<file path="src/rtl/fastfir_taploader_pkg.sv">
// Shared definitions for the fast FIR tap loader: FSM encoding, address-width
// helper and the coefficient load order shared with FIR reference models.
package fastfir_taploader_pkg;

    typedef enum logic [1:0] {
        ST_IDLE  = 2'd0,
        ST_LOAD  = 2'd1,
        ST_DRAIN = 2'd2
    } tl_state_e;

    // Coefficients are streamed from the highest address down, so coefficient 0
    // is the last one written and ends at the head of the FIR tap line.
    localparam bit TAP_LOAD_HIGH_TO_LOW = 1'b1;

    function automatic int lg_ntaps(input int n);
        int r;
        r = 0;
        for (int i = 0; i < 31; i++) begin
            if ((1 << i) < n) begin
                r = i + 1;
            end
        end
        return r;
    endfunction

endpackage

</file>
<file path="src/rtl/fastfir_taploader.sv">
// Streams NTAPS coefficients from coefficient memory into a reloadable fast FIR,
// gating the filter's sample clock-enable until the complete tap set has landed.
//
// state    | meaning
// ---------+-------------------------------------------------------------
// ST_IDLE  | no load in progress; samples pass through to the FIR
// ST_LOAD  | one coefficient read per cycle, address walking the tap set
// ST_DRAIN | final tap write in flight; done/loaded asserted on exit
module fastfir_taploader
    import fastfir_taploader_pkg::*;
#(
    parameter  int NTAPS   = 128,
    parameter  int TW      = 12,
    localparam int LGNTAPS = lg_ntaps(NTAPS)
) (
    input  logic               i_clk,
    input  logic               i_areset_n,
    input  logic               i_start,
    input  logic               i_abort,
    output logic               o_mem_rd,
    output logic [LGNTAPS-1:0] o_mem_addr,
    input  logic [TW-1:0]      i_mem_data,
    output logic               o_tap_wr,
    output logic [TW-1:0]      o_tap,
    input  logic               i_ce,
    output logic               o_ce,
    output logic               o_busy,
    output logic               o_done,
    output logic               o_loaded,
    output logic               o_dropped
);

    localparam logic [LGNTAPS-1:0] FIRST_ADDR =
        TAP_LOAD_HIGH_TO_LOW ? LGNTAPS'(NTAPS - 1) : '0;
    localparam logic [LGNTAPS-1:0] FINAL_ADDR =
        TAP_LOAD_HIGH_TO_LOW ? '0 : LGNTAPS'(NTAPS - 1);

    tl_state_e          state_q, state_d;
    logic [LGNTAPS-1:0] addr_q, addr_d;
    logic               tap_wr_q, tap_wr_d;
    logic [TW-1:0]      tap_q, tap_d;
    logic               done_q, done_d;
    logic               loaded_q, loaded_d;
    logic               mem_rd;
    logic               busy;

    always_ff @(posedge i_clk or negedge i_areset_n) begin
        if (!i_areset_n) begin
            state_q  <= ST_IDLE;
            addr_q   <= '0;
            tap_wr_q <= 1'b0;
            tap_q    <= '0;
            done_q   <= 1'b0;
            loaded_q <= 1'b0;
        end else begin
            state_q  <= state_d;
            addr_q   <= addr_d;
            tap_wr_q <= tap_wr_d;
            tap_q    <= tap_d;
            done_q   <= done_d;
            loaded_q <= loaded_d;
        end
    end

    always_comb begin
        state_d  = state_q;
        addr_d   = addr_q;
        done_d   = 1'b0;
        loaded_d = loaded_q;
        mem_rd   = (state_q == ST_LOAD);

        if (i_abort) begin
            state_d  = ST_IDLE;
            loaded_d = 1'b0;
        end else begin
            case (state_q)
                ST_IDLE: begin
                    if (i_start) begin
                        state_d  = ST_LOAD;
                        addr_d   = FIRST_ADDR;
                        loaded_d = 1'b0;
                    end
                end
                ST_LOAD: begin
                    // Counter parks on the final address; it only reloads on start.
                    if (addr_q == FINAL_ADDR) begin
                        state_d = ST_DRAIN;
                    end else if (TAP_LOAD_HIGH_TO_LOW) begin
                        addr_d = addr_q - LGNTAPS'(1);
                    end else begin
                        addr_d = addr_q + LGNTAPS'(1);
                    end
                end
                ST_DRAIN: begin
                    state_d  = ST_IDLE;
                    done_d   = 1'b1;
                    loaded_d = 1'b1;
                end
                default: begin
                    state_d = ST_IDLE;
                end
            endcase
        end

        tap_wr_d = mem_rd && !i_abort;
        // Read data arrives alongside the write strobe; hold it for the idle cycles.
        tap_d    = tap_wr_q ? i_mem_data : tap_q;
    end

    assign busy       = (state_q != ST_IDLE);
    assign o_mem_rd   = mem_rd;
    assign o_mem_addr = addr_q;
    assign o_tap_wr   = tap_wr_q;
    assign o_tap      = tap_wr_q ? i_mem_data : tap_q;
    assign o_busy     = busy;
    assign o_done     = done_q;
    assign o_loaded   = loaded_q;
    // No sample reaches the FIR while reset is asserted or a tap set is partial.
    assign o_ce       = i_areset_n && i_ce && !busy;
    assign o_dropped  = i_ce && busy;

endmodule

</file>
<file path="config.mk">
export PLATFORM = asap7
export DESIGN_NAME = fastfir_taploader
export DESIGN_NICKNAME = d
export VERILOG_FILES = /design/src/rtl/fastfir_taploader_pkg.sv /design/src/rtl/fastfir_taploader.sv
export SDC_FILE = /design/constraint.sdc
export NUM_CORES = 1
export LEC_CHECK = 0
export BUFFER_PORTS_ARGS = -buffer_cell BUFx3_ASAP7_75t_R
export CAP_MARGIN = 10
export CORE_ASPECT_RATIO = 1.75
export CORE_MARGIN = 1.5
export CORE_UTILIZATION = 46
export CORNER = TC
export CTS_CLUSTER_DIAMETER = 15
export DETAILED_ROUTE_END_ITERATION = 7
export PLACE_DENSITY = 0.74
export SLEW_MARGIN = 20
export SYNTH_ARGS = -nofsm -noshare
export SYNTH_HDL_FRONTEND = slang
export SYNTH_SLANG_ARGS = --single-unit
</file>
<file path="constraint.sdc">
# times in ps, capacitances in fF
create_clock -name i_clk -period 190 [get_ports i_clk]
set_input_delay 19 -clock i_clk [delete_from_list [all_inputs] [get_ports i_clk]]
set_output_delay 19 -clock i_clk [all_outputs]
set_load 1 [all_outputs]
</file>
<file path="asap7_excerpts/config.mk">
# From asap7/config.mk (excerpt)
# The design's config.mk overrides what is set with ?=.
export DONT_USE_CELLS          = *x1p*_ASAP7* *xp*_ASAP7*
export DONT_USE_CELLS          += SDF* ICG*
export IO_PLACER_H             ?= M4
export IO_PLACER_V             ?= M5
export PLACE_DENSITY ?= 0.60
export MIN_ROUTING_LAYER       ?= M2
export MIN_CLK_ROUTING_LAYER   ?= M4
export MAX_ROUTING_LAYER       ?= M7
</file>
<file path="asap7_excerpts/tech.lef">
# From asap7/lef/asap7_tech_1x_201209.lef (excerpt)
LAYER M2
  TYPE ROUTING ;
  DIRECTION HORIZONTAL ;
  WIDTH 0.018 ;
  PITCH 0.045 0.036 ;
END M2
LAYER M3
  TYPE ROUTING ;
  DIRECTION VERTICAL ;
  PITCH 0.036 ;
  WIDTH 0.018 ;
END M3
LAYER M4
  TYPE ROUTING ;
  DIRECTION HORIZONTAL ;
  PITCH 0.048 ;
  WIDTH 0.024 ;
END M4
LAYER M5
  TYPE ROUTING ;
  DIRECTION VERTICAL ;
  PITCH 0.048 ;
  WIDTH 0.024 ;
END M5
LAYER M6
  TYPE ROUTING ;
  DIRECTION HORIZONTAL ;
  PITCH 0.064 ;
  WIDTH 0.032 ;
END M6
LAYER M7
  TYPE ROUTING ;
  DIRECTION VERTICAL ;
  PITCH 0.064 ;
  WIDTH 0.032 ;
  TYPE ROUTING ;
  DIRECTION VERTICAL ;
END M7
# From asap7/lef/asap7sc7p5t_28_R_1x_220121a.lef (excerpt)
SITE asap7sc7p5t
  CLASS CORE ;
  SIZE 0.054 BY 0.270 ;
END asap7sc7p5t
</file>
<file path="asap7_excerpts/setRC.tcl">
# From asap7/setRC.tcl (excerpt)
# Resistance in kohm and capacitance in fF, per um of wire. Final timing uses extracted values instead.
set_layer_rc -layer M2 -resistance 4.62311E-02 -capacitance 1.84542E-01
set_layer_rc -layer M3 -resistance 3.63251E-02 -capacitance 1.53955E-01
set_layer_rc -layer M4 -resistance 2.03083E-02 -capacitance 1.89434E-01
set_layer_rc -layer M5 -resistance 1.93005E-02 -capacitance 1.71593E-01
set_layer_rc -layer M6 -resistance 1.18619E-02 -capacitance 1.76146E-01
set_layer_rc -layer M7 -resistance 1.25311E-02 -capacitance 1.47030E-01
set_wire_rc -signal -resistance 3.23151E-02 -capacitance 1.73323E-01
set_wire_rc -clock -resistance 5.13971E-02 -capacitance 1.44549E-01
</file>
<file path="asap7_excerpts/cells.lib">
/* An excerpt, not the whole library; the values are those that the flow read. It holds, for a
   selection of cell families, the type with the most instances after synthesis of the first run.
   Some cells of the worst setup path after layout of the first run are included. Delay tables are
   given for some arcs of that path. Where several tables fit an arc's edges, the slowest sets its
   delay; tables that set no delay on this path are left out. Further tables are examples, with
   their first few index points only. All files have the units and conditions of the first. Other
   cells, attributes and tables are omitted. */
/* asap7/lib/NLDM/asap7sc7p5t_INVBUF_RVT_TT_nldm_220122.lib.gz */
library (asap7sc7p5t_INVBUF_RVT_TT_nldm_211120) {
  delay_model : table_lookup;
  capacitive_load_unit (1,ff);
  leakage_power_unit : "1pW";
  time_unit : "1ps";
  voltage_unit : "1V";
  nom_temperature : 25;
  nom_voltage : 0.7;
  operating_conditions (PVT_0P7V_25C) {
    process : 1;
    temperature : 25;
    voltage : 0.7;
  }
  lu_table_template (delay_template_7x7_x1) {
    variable_1 : input_net_transition;
    variable_2 : total_output_net_capacitance;
  }
  cell (BUFx3_ASAP7_75t_R) {
    area : 0.08748;
    pin (Y) {
      direction : output;
      function : "A";
      max_capacitance : 92.16;
      timing () {
        related_pin : "A";
        timing_sense : positive_unate;
        timing_type : combinational;
        cell_rise (delay_template_7x7_x1) {
          index_1 ("5, 10, 20, 40, 80, 160, 320");
          index_2 ("1.44, 2.88, 5.76, 11.52, 23.04, 46.08, 92.16");
          values ( \
            "15.3359, 17.743, 21.9643, 29.8402, 45.2127, 75.7325, 136.685", \
            "17.108, 19.5031, 23.7218, 31.6066, 46.9681, 77.5072, 138.462", \
            "20.3993, 22.7706, 26.961, 34.7612, 50.1283, 80.6707, 141.619", \
            "25.6271, 28.069, 32.3295, 40.228, 55.5787, 85.9752, 146.954", \
            "32.6833, 35.2581, 39.5581, 47.4627, 62.842, 93.3083, 154.336", \
            "41.9449, 44.8229, 49.3642, 57.2867, 72.6131, 103.187, 164.469", \
            "53.6869, 56.99, 62.0785, 70.2437, 85.4655, 115.86, 176.886" \
          );
        }
      }
    }
    pin (A) {
      direction : input;
      capacitance : 0.62959;
    }
  }
  cell (INVx1_ASAP7_75t_R) {
    area : 0.04374;
    leakage_power () {
      value : 51.1588;
    }
    pin (Y) {
      direction : output;
      function : "!A";
      max_capacitance : 46.08;
    }
    pin (A) {
      direction : input;
      capacitance : 0.619928;
    }
  }
}
/* asap7/lib/NLDM/asap7sc7p5t_OA_RVT_TT_nldm_211120.lib.gz */
library (asap7sc7p5t_OA_RVT_TT_nldm_211120) {
  lu_table_template (delay_template_7x7_x1) {
    variable_1 : input_net_transition;
    variable_2 : total_output_net_capacitance;
  }
  cell (OA21x2_ASAP7_75t_R) {
    area : 0.10206;
    pin (Y) {
      direction : output;
      function : "(A1 * B) + (A2 * B)";
      max_capacitance : 92.16;
      timing () {
        related_pin : "B";
        timing_sense : positive_unate;
        timing_type : combinational;
        when : "(A1 * !A2)";
        cell_rise (delay_template_7x7_x1) {
          index_1 ("5, 10, 20, 40, 80, 160, 320");
          index_2 ("1.44, 2.88, 5.76, 11.52, 23.04, 46.08, 92.16");
          values ( \
            "21.7928, 25.4705, 31.8497, 43.6419, 66.6094, 112.272, 203.448", \
            "22.9436, 26.6196, 33.0126, 44.8115, 67.7867, 113.45, 204.626", \
            "25.2324, 28.9025, 35.2839, 47.0827, 70.0692, 115.737, 206.917", \
            "29.2952, 33.0099, 39.4472, 51.2875, 74.2873, 119.955, 211.137", \
            "35.3927, 39.2085, 45.718, 57.6294, 80.7269, 126.425, 217.599", \
            "43.9124, 47.909, 54.5765, 66.5786, 89.7647, 135.739, 226.766", \
            "55.1543, 59.5648, 66.5564, 78.8002, 101.9, 147.681, 239.123" \
          );
        }
      }
    }
    pin (A1) {
      direction : input;
      capacitance : 0.554684;
    }
    pin (A2) {
      direction : input;
      capacitance : 0.584891;
    }
    pin (B) {
      direction : input;
      capacitance : 0.572654;
    }
  }
}
/* asap7/lib/NLDM/asap7sc7p5t_SEQ_RVT_TT_nldm_220123.lib */
library (asap7sc7p5t_SEQ_RVT_TT_nldm_220123) {
  power_lut_template (passive_power_template_7x1) {
    variable_1 : input_transition_time;
  }
  cell (DFFASRHQNx1_ASAP7_75t_R) {
    area : 0.37908;
    leakage_power () {
      value : 288.555;
    }
    pin (QN) {
      direction : output;
      function : "IQN";
      max_capacitance : 46.08;
    }
    pin (CLK) {
      direction : input;
      capacitance : 0.462899;
      internal_power () {
        when : "(!D * !RESETN * !SETN * !QN)";
        rise_power (passive_power_template_7x1) {
          index_1 ("5, 10, 20");
          values ( \
            "0.267014, 0.264108, 0.259228" \
          );
        }
      }
    }
    pin (D) {
      direction : input;
      capacitance : 0.561679;
    }
    pin (RESETN) {
      direction : input;
      capacitance : 0.73979;
    }
    pin (SETN) {
      direction : input;
      capacitance : 1.07945;
    }
    ff (IQN,IQNN) {
      clear : "!SETN";
      clocked_on : "CLK";
      next_state : "!D";
      preset : "!RESETN";
    }
  }
}
/* asap7/lib/NLDM/asap7sc7p5t_SIMPLE_RVT_TT_nldm_211120.lib.gz */
library (asap7sc7p5t_SIMPLE_RVT_TT_nldm_211120) {
  lu_table_template (delay_template_7x7_x1) {
    variable_1 : input_net_transition;
    variable_2 : total_output_net_capacitance;
  }
  power_lut_template (power_template_7x7_x1) {
    variable_1 : input_transition_time;
    variable_2 : total_output_net_capacitance;
  }
  cell (NAND2x1_ASAP7_75t_R) {
    area : 0.08748;
    leakage_power () {
      value : 91.2355;
    }
    pin (Y) {
      direction : output;
      function : "(!A) + (!B)";
      max_capacitance : 46.08;
      timing () {
        related_pin : "A";
        timing_sense : negative_unate;
        timing_type : combinational;
        cell_rise (delay_template_7x7_x1) {
          index_1 ("5, 10, 20, 40, 80, 160, 320");
          index_2 ("0.72, 1.44, 2.88, 5.76, 11.52, 23.04, 46.08");
          values ( \
            "10.3771, 13.3413, 19.1228, 30.5845, 53.379, 98.8811, 189.833", \
            "12.0925, 15.154, 20.9162, 32.3863, 55.2153, 100.62, 191.583", \
            "15.7507, 18.7545, 24.5881, 36.0576, 58.8838, 104.254, 195.214", \
            "21.3315, 25.3203, 32.1452, 43.7216, 66.2966, 111.945, 202.613", \
            "29.1912, 34.8475, 43.9521, 58.3469, 81.6269, 126.7, 217.199", \
            "40.4332, 48.1528, 60.5689, 80.4883, 110.823, 157.212, 247.532", \
            "57.4361, 67.6185, 84.5849, 111.54, 153.242, 214.379, 309.309" \
          );
        }
      }
      internal_power () {
        related_pin : "B";
        rise_power (power_template_7x7_x1) {
          index_1 ("5, 10, 20");
          index_2 ("0.72, 1.44");
          values ( \
            "0.193895, 0.201608", \
            "0.186267, 0.19231", \
            "0.178721, 0.183319" \
          );
        }
      }
    }
    pin (A) {
      direction : input;
      capacitance : 0.990183;
    }
    pin (B) {
      direction : input;
      capacitance : 0.990331;
    }
  }
}
</file>
# == The excerpt's cells in the synthesized netlist of the first run ==
# synth_cells_by_type
cell_type,count,area_um2
DFFASRHQNx1,24,9.098
INVx1,14,0.612
NAND2x1,13,1.137
OA21x2,12,1.225
other types (22),50,5.118
total,113,17.190

# == Worst setup path after layout of the first run, arc by arc ==
# Extracted parasitics: loads include the wires, and delays are computed at the effective capacitance, not at the whole load.
# layout_path_start
kind,register to output
launch_clock_arrival_ps,50.8
# layout_arcs
cell_type,arc,edge_in_out,input_wire_delay_ps,input_slew_ps,output_load_fF,arc_delay_ps,out_arrival_ps
DFFASRHQNx1,CLK to QN,rise to fall,0.0,43.3,1.88,72.3,123.1
BUFx6f,A to Y,fall to fall,0.1,31.5,13.92,30.9,154.1
NAND2x1,A to Y,fall to rise,2.5,24.1,0.74,17.0,173.6
OA21x2,B to Y,rise to rise,0.1,16.6,1.66,25.0,198.6
BUFx3,A to Y,rise to rise,0.2,13.4,1.33,18.0,216.8
# layout_path_end
t_arrival_ps,217.0
t_required_ps,171.0
slack_ps,-46.0

==> results.json, run 1 <==
{
  "holdPathStages": 3,
  "power_leakage_nw": 29.0,
  "switching_share_pct": 32.1,
  "rsz0062_at_grt": "yes",
  "cp-startpoint": "o_tap_wr",
  "ff2ff_path_depth": 6,
  "drv_slew": 0,
  "rr_endpoint": "o_mem_addr[3]",
  "cts_buffers": 3,
  "area_growth_pct": 81.0,
  "cts.sinks": 24,
  "fill_cells": 133,
  "antenna_cells": 0,
  "cts_root_buf": "BUFx2",
  "htree_levels": 1,
  "first_global_vias": 1665,
  "first_pass_iters": 2,
  "ys_top_cells_by_count": "DFFASRHQNx1, INVx1, NAND2x1, OA21x2",
  "r2r-start": "o_mem_addr[1]",
  "hold_path_class": "in2reg",
  "dp_hpwl_um": 336,
  "num-nets-final": 268,
  "yosysWarnings": 1,
  "place_congestion": 0.511,
  "ioPinCount": 43,
  "die-area_um2": 84.5,
  "yosys-top-cells-area": "DFFASRHQNx1, OA21x2, NAND2x1",
  "layout_setup_ws_ps": -46.0,
  "setup-tns-final_ps": -946,
  "async_flop_share_pct": 100,
  "synth_area_um2": 17.2,
  "coreArea_um2": 35.9,
  "cp_top_family": "flip-flops",
  "overflow": 0,
  "drc": 0,
  "critPathLaunchType": "flip-flop",
  "reg2reg_setup_slack_ps": -33,
  "grt_first_pass_wirelength_um": 778,
  "first_iter_violations": 30,
  "grt_max_degree": 25,
  "cts_tree": "done",
  "critPathSlowestCell": "DFFASRHQNx1",
  "initial_utilization_pct": 47.8,
  "crit_type": "reg2out",
  "fmax_ghz": 4.24,
  "pwr-share-clk_pct": 15.5,
  "dieHeight_um": 11.1,
  "skew_ps": 4.93,
  "ir_worst_vdd_uv": 5000,
  "via_count": 1671,
  "yosysTopAreaCell": "DFFASRHQNx1",
  "yosysMostFrequentCell": "DFFASRHQNx1",
  "layout_min_cycle_time_ps": 236,
  "crit_buf_inv": 2,
  "synth_top_area_share_pct": 52.9,
  "drtAntennaViolNets": 0,
  "portBuffers": 42,
  "crit_chain": "BUFx6f > NAND2x1 > OA21x2 > BUFx3",
  "worst_slew_pin_slew_ps": 74.4,
  "hold_start": "i_start",
  "intPower_mw": 0.292,
  "violations": "negative setup slack",
  "crit_cells": 4,
  "p_comb_share_pct": 46.6,
  "clkTransAtPathRegs_ps": 43,
  "pre_cts_ws_ps": -21.1,
  "p_switching_mw": 0.138,
  "netlist_instances": 113,
  "multi_input_area_um2": 7.46,
  "drive_gt1_share_pct": 64.0,
  "status": "finished, violations left",
  "relSlewSlack_pct": 76.7,
  "power_frac_seq_pct": 37.9,
  "hold_viol_final": 0,
  "ys_types": 26,
  "drt-vias-per-instance": 5.43,
  "slowest_delay_ps": 72,
  "setup_viol": 33,
  "power_density_mw_per_mm2": 13800,
  "required_ps": 171,
  "synth_flop_cell": "DFFASRHQNx1",
  "track_usage_pct": 7.12,
  "cp-end-kind": "output port",
  "period_share_pct": 124,
  "fp.dieW_um": 7.62,
  "clk_latency_ps": 51,
  "clk_path_buf_depth": 2,
  "routed_wl_um": 504,
  "avgSynthCellArea_um2": 0.152,
  "rows": 29,
  "ys_ff_latch": 24,
  "crit_fanout": 16,
  "seqCellArea_um2": 9.10,
  "yosysSeqAreaShare_pct": 52.9,
  "crit_path_end": "o_tap[0]",
  "cp.arrival_ps": 217,
  "drv_cap": 0,
  "avgRoutedWirePerCell_um": 1.64
}
==> final cells by class <==
class | instances | area share [%]
clock inverter | 1 | 0.234
inverter | 16 | 3.14
tap | 58 | 5.44
timing repair buffer | 113 | 33.6
clock buffer | 3 | 0.703
timing repair inverter | 1 | 0.234
tie | 24 | 3.37
multi-input combinational | 68 | 24.0
sequential | 24 | 29.2
==> layout by cell type (no fill, tap or decap), drive strengths merged <==
cell and count:
AO21 3, OA22 1, AND3 6, OR4 5, DFFASRHQN 24, AND4 5
AO32 1, NAND2 13, AND2 5, OA211 3, BUF 116, OA21 12
NOR2 2, AOI21 1, OR5 1, INV 18, OR3 4, TIEHI 24
OAI21 4, NAND3 2
==> registers in the layout (all words and copies together) (netlist names) <==
name,flops
o_loaded,1
o_done,1
tap_q,12
state_q,2
o_tap_wr,1
o_mem_addr,7
==> metal layers <==
metal | routed length, um | global-route usage [%]
M2 | 162 | 13.2
M3 | 284 | 16.5
M4 | 34 | 1.66
M5 | 22 | 2.74
M6 | 0 | 0
M7 | 0 | 0
==> metrics by stage <==
stage          hold slack [ps]  utilization [%]  instances  power [mW]  cell area (um2)
3_3_place_gp              34.9             70.2        253       0.299             25.2
3_5_place_dp              34.9             70.2        253       0.302             25.2
5_1_grt                   2.23             86.6        308       0.443             31.1
2_1_floorplan            -2.16                -        136       0.230             18.3
4_1_cts                  0.483             84.3        302       0.416             30.3
6_report                  4.61             86.6        308       0.430             31.1
==> worst min path at each step <==
stage,to,slack (ps)
global placement,o_loaded,35
detailed placement,o_loaded,35
CTS,tap_q[1],0.5
global route,o_mem_addr[6],2
floorplan,o_done,-2
finish,o_mem_addr[6],5
==> logic make-up after synthesis <==
kind of cell	after synthesis	synth area share, %
AO/OA/AOI/OAI	25	15.6
flip-flops	24	52.9
AND/OR/NAND/NOR	43	24.6
buffers and inverters	20	6.62
other	1	0.254
==> worst min-delay path, cell delays in order <==
cell and delay [ps]:
BUFx2 15, BUFx3 19, AO32x1 24
==> power groups by stage <==
stage               sequential [mW]  clock [mW]  combinational (mW)
floorplan                     0.169           0              0.0616
global placement              0.167           0               0.132
detailed placement            0.168           0               0.134
CTS                           0.163      0.0665               0.187
global route                  0.164      0.0713               0.208
finish                        0.163      0.0666               0.200
==> what timing repair did <==
item,CTS,global route
pin swaps,17,7
setup buffers,20,5
hold endpoints to repair,39,2
gates resized for setup,29,8
cloned,1,0
endpoints found under the setup margin,32,34
hold buffers,24,2
No activity file was read; power rests on OpenSTA's default activity.
==> inputs of run 2 (changes only) <==
Settings changed: CORE_UTILIZATION 46 to 51, PLACE_DENSITY 0.74 to 0.78.
Clock period 190 ps to 250 ps, I/O delays scaled along.
==> results.json, run 2 (synthesis results as in run 1) <==
{
  "status": "finished, final reports clean",
  "first_iter_violations": 28,
  "first_global_vias": 1413,
  "crit_chain": "BUFx6f > NAND2x1 > OA21x2 > BUFx3",
  "first_pass_iters": 2,
  "final_cell_area_um2": 25.2,
  "registers.top_by_ff_count": "tap_q",
  "cp.arrival_ps": 221,
  "wl_m3_um": 201,
  "slowest_delay_ps": 76,
  "crit_cells": 4,
  "area_growth_pct": 46.4,
  "dpl_cell_area_um2": 23.4,
  "via_count": 1390,
  "crit_type": "reg2out",
  "period_share_pct": 98.4,
  "critPathLaunchType": "flip-flop",
  "drt-vias-per-instance": 5.47,
  "crit_fanout": 16,
  "htree_levels": 1,
  "drc": 0,
  "ff2ff_path_depth": 4,
  "drive_gt1_share_pct": 47.0,
  "dieHeight_um": 10.7,
  "critPathSlowestCell": "DFFASRHQNx1",
  "grt_first_pass_wirelength_um": 629,
  "power_density_mw_per_mm2": 10600,
  "routed_wl_um": 395,
  "antenna_cells": 0,
  "largest_reg_flops": 12,
  "fin_cells": 254,
  "wl_m4_um": 36,
  "die-area_um2": 78.9,
  "hold_path_class": "in2reg",
  "cp_top_family": "flip-flops",
  "layout_min_cycle_time_ps": 246,
  "track_usage_pct": 6.33,
  "m2_length_um": 127,
  "cts_buffers": 3,
  "num-nets-final": 218,
  "fmax_ghz": 4.07,
  "clk_path_buf_depth": 2,
  "cts_tree": "done",
  "rsz0062_at_grt": "yes",
  "avgRoutedWirePerCell_um": 1.56,
  "overflow": 0,
  "skew_ps": 4.57,
  "ioPinCount": 43,
  "power_leakage_nw": 19.1,
  "drv_slew": 0,
  "mostFrequentLayoutCell": "BUFx3",
  "hold_viol_final": 0,
  "cts_root_buf": "BUFx2",
  "drtAntennaViolNets": 0,
  "worst_slew_pin_slew_ps": 107,
  "layout_common_cells": "BUFx3, DFFASRHQNx1, TIEHIx1",
  "required_ps": 225,
  "crit_buf_inv": 2,
  "coreArea_um2": 31.9,
  "portBuffers": 42,
  "ir_worst_vdd_uv": 3520,
  "place_congestion": 0.524,
  "clk_latency_ps": 50,
  "relSlewSlack_pct": 66.5,
  "dp_hpwl_um": 302,
  "clkTransAtPathRegs_ps": 43,
  "placed_cells": 232,
  "fp.dieW_um": 7.39,
  "rows": 27,
  "holdPathStages": 4,
  "cts.sinks": 24,
  "initial_utilization_pct": 53.9,
  "drv_cap": 0,
  "cp-end-kind": "output port",
  "grt_max_degree": 25,
  "setup_viol": 0
}
-- run 2: cell types whose count changed in the layout (fill, tap and decap cells not counted), moves of 2 or more --
cell | before | now
AND2x2 | 3 | 5
AND2x4 | 2 | 0
BUFx2 | 29 | 20
BUFx3 | 70 | 45
BUFx6f | 16 | 2
INVx1 | 5 | 14
INVx2 | 7 | 1
INVx3 | 4 | 1
NAND2x1 | 8 | 13
NAND2x2 | 5 | 0
-- run 2: final cells by class --
class	count	area, um2
clock buffers	3	0.219
clock inverters	1	0.0729
fillers	158	6.72
inverters	16	0.773
multi-input cells	68	6.91
flip-flops and latches	24	9.10
well taps	54	1.57
tie cells	24	1.05
repair buffers	64	5.47
-- run 2: metrics by stage --
stage / hold WS [ps] / util, % / setup slack [ps] / total power [mW] / setup TNS, ps
finish: 2.53 / 78.9 / 4.02 / 0.266 / 0
global route: 1.63 / 78.9 / -2.10 / 0.274 / -12.4
CTS: 2.68 / 78.4 / 0.00769 / 0.266 / 0
detailed placement: 35.1 / 73.5 / 23.0 / 0.215 / 0
global placement: 34.7 / 73.5 / 29.5 / 0.213 / 0
floorplan: 3.84 / - / 37.5 / 0.174 / 0
-- run 2: where the power goes --
group / total, mW / leakage (nW) / internal, mW / switching (mW)
combinational: 0.0897 / 14.5 / 0.0500 / 0.0397
sequential: 0.126 / 4.34 / 0.114 / 0.0122
clock: 0.0499 / 0.281 / 0.0142 / 0.0357
total: 0.266 / 19.1 / 0.178 / 0.0876
-- run 2: metal layers --
layer	share of wire (%)	track usage, %
M4	9.1	1.60
M3	51	13.6
M6	0	0
M7	0	0
M2	32	12.4
M5	7.3	3.00
-- run 2: repair_timing --
action,in CTS,in global routing
hold buffers,17,0
endpoints found under the setup margin,8,10
setup buffers,0,1
resized for setup,1,2
endpoints found under the hold margin,39,0
-- run 2: final timing paths --
kind,startpoint,slack (ps),end
min in group asynchronous,i_areset_n,13,o_mem_addr[6]
max in group asynchronous,i_areset_n,205,o_mem_addr[4]
hold reg to reg,tap_q[7],52,tap_q[7]
setup / recovery,o_tap_wr,4,o_tap[11]
setup reg to reg,o_mem_addr[3],21,o_mem_addr[2]
hold / removal,i_mem_data[2],3,tap_q[2]
-- run 2: worst min-delay path, stage by stage --
cell,delay [ps]
BUFx2,15
BUFx3,16
NAND2x1,9
OAI21x1,9
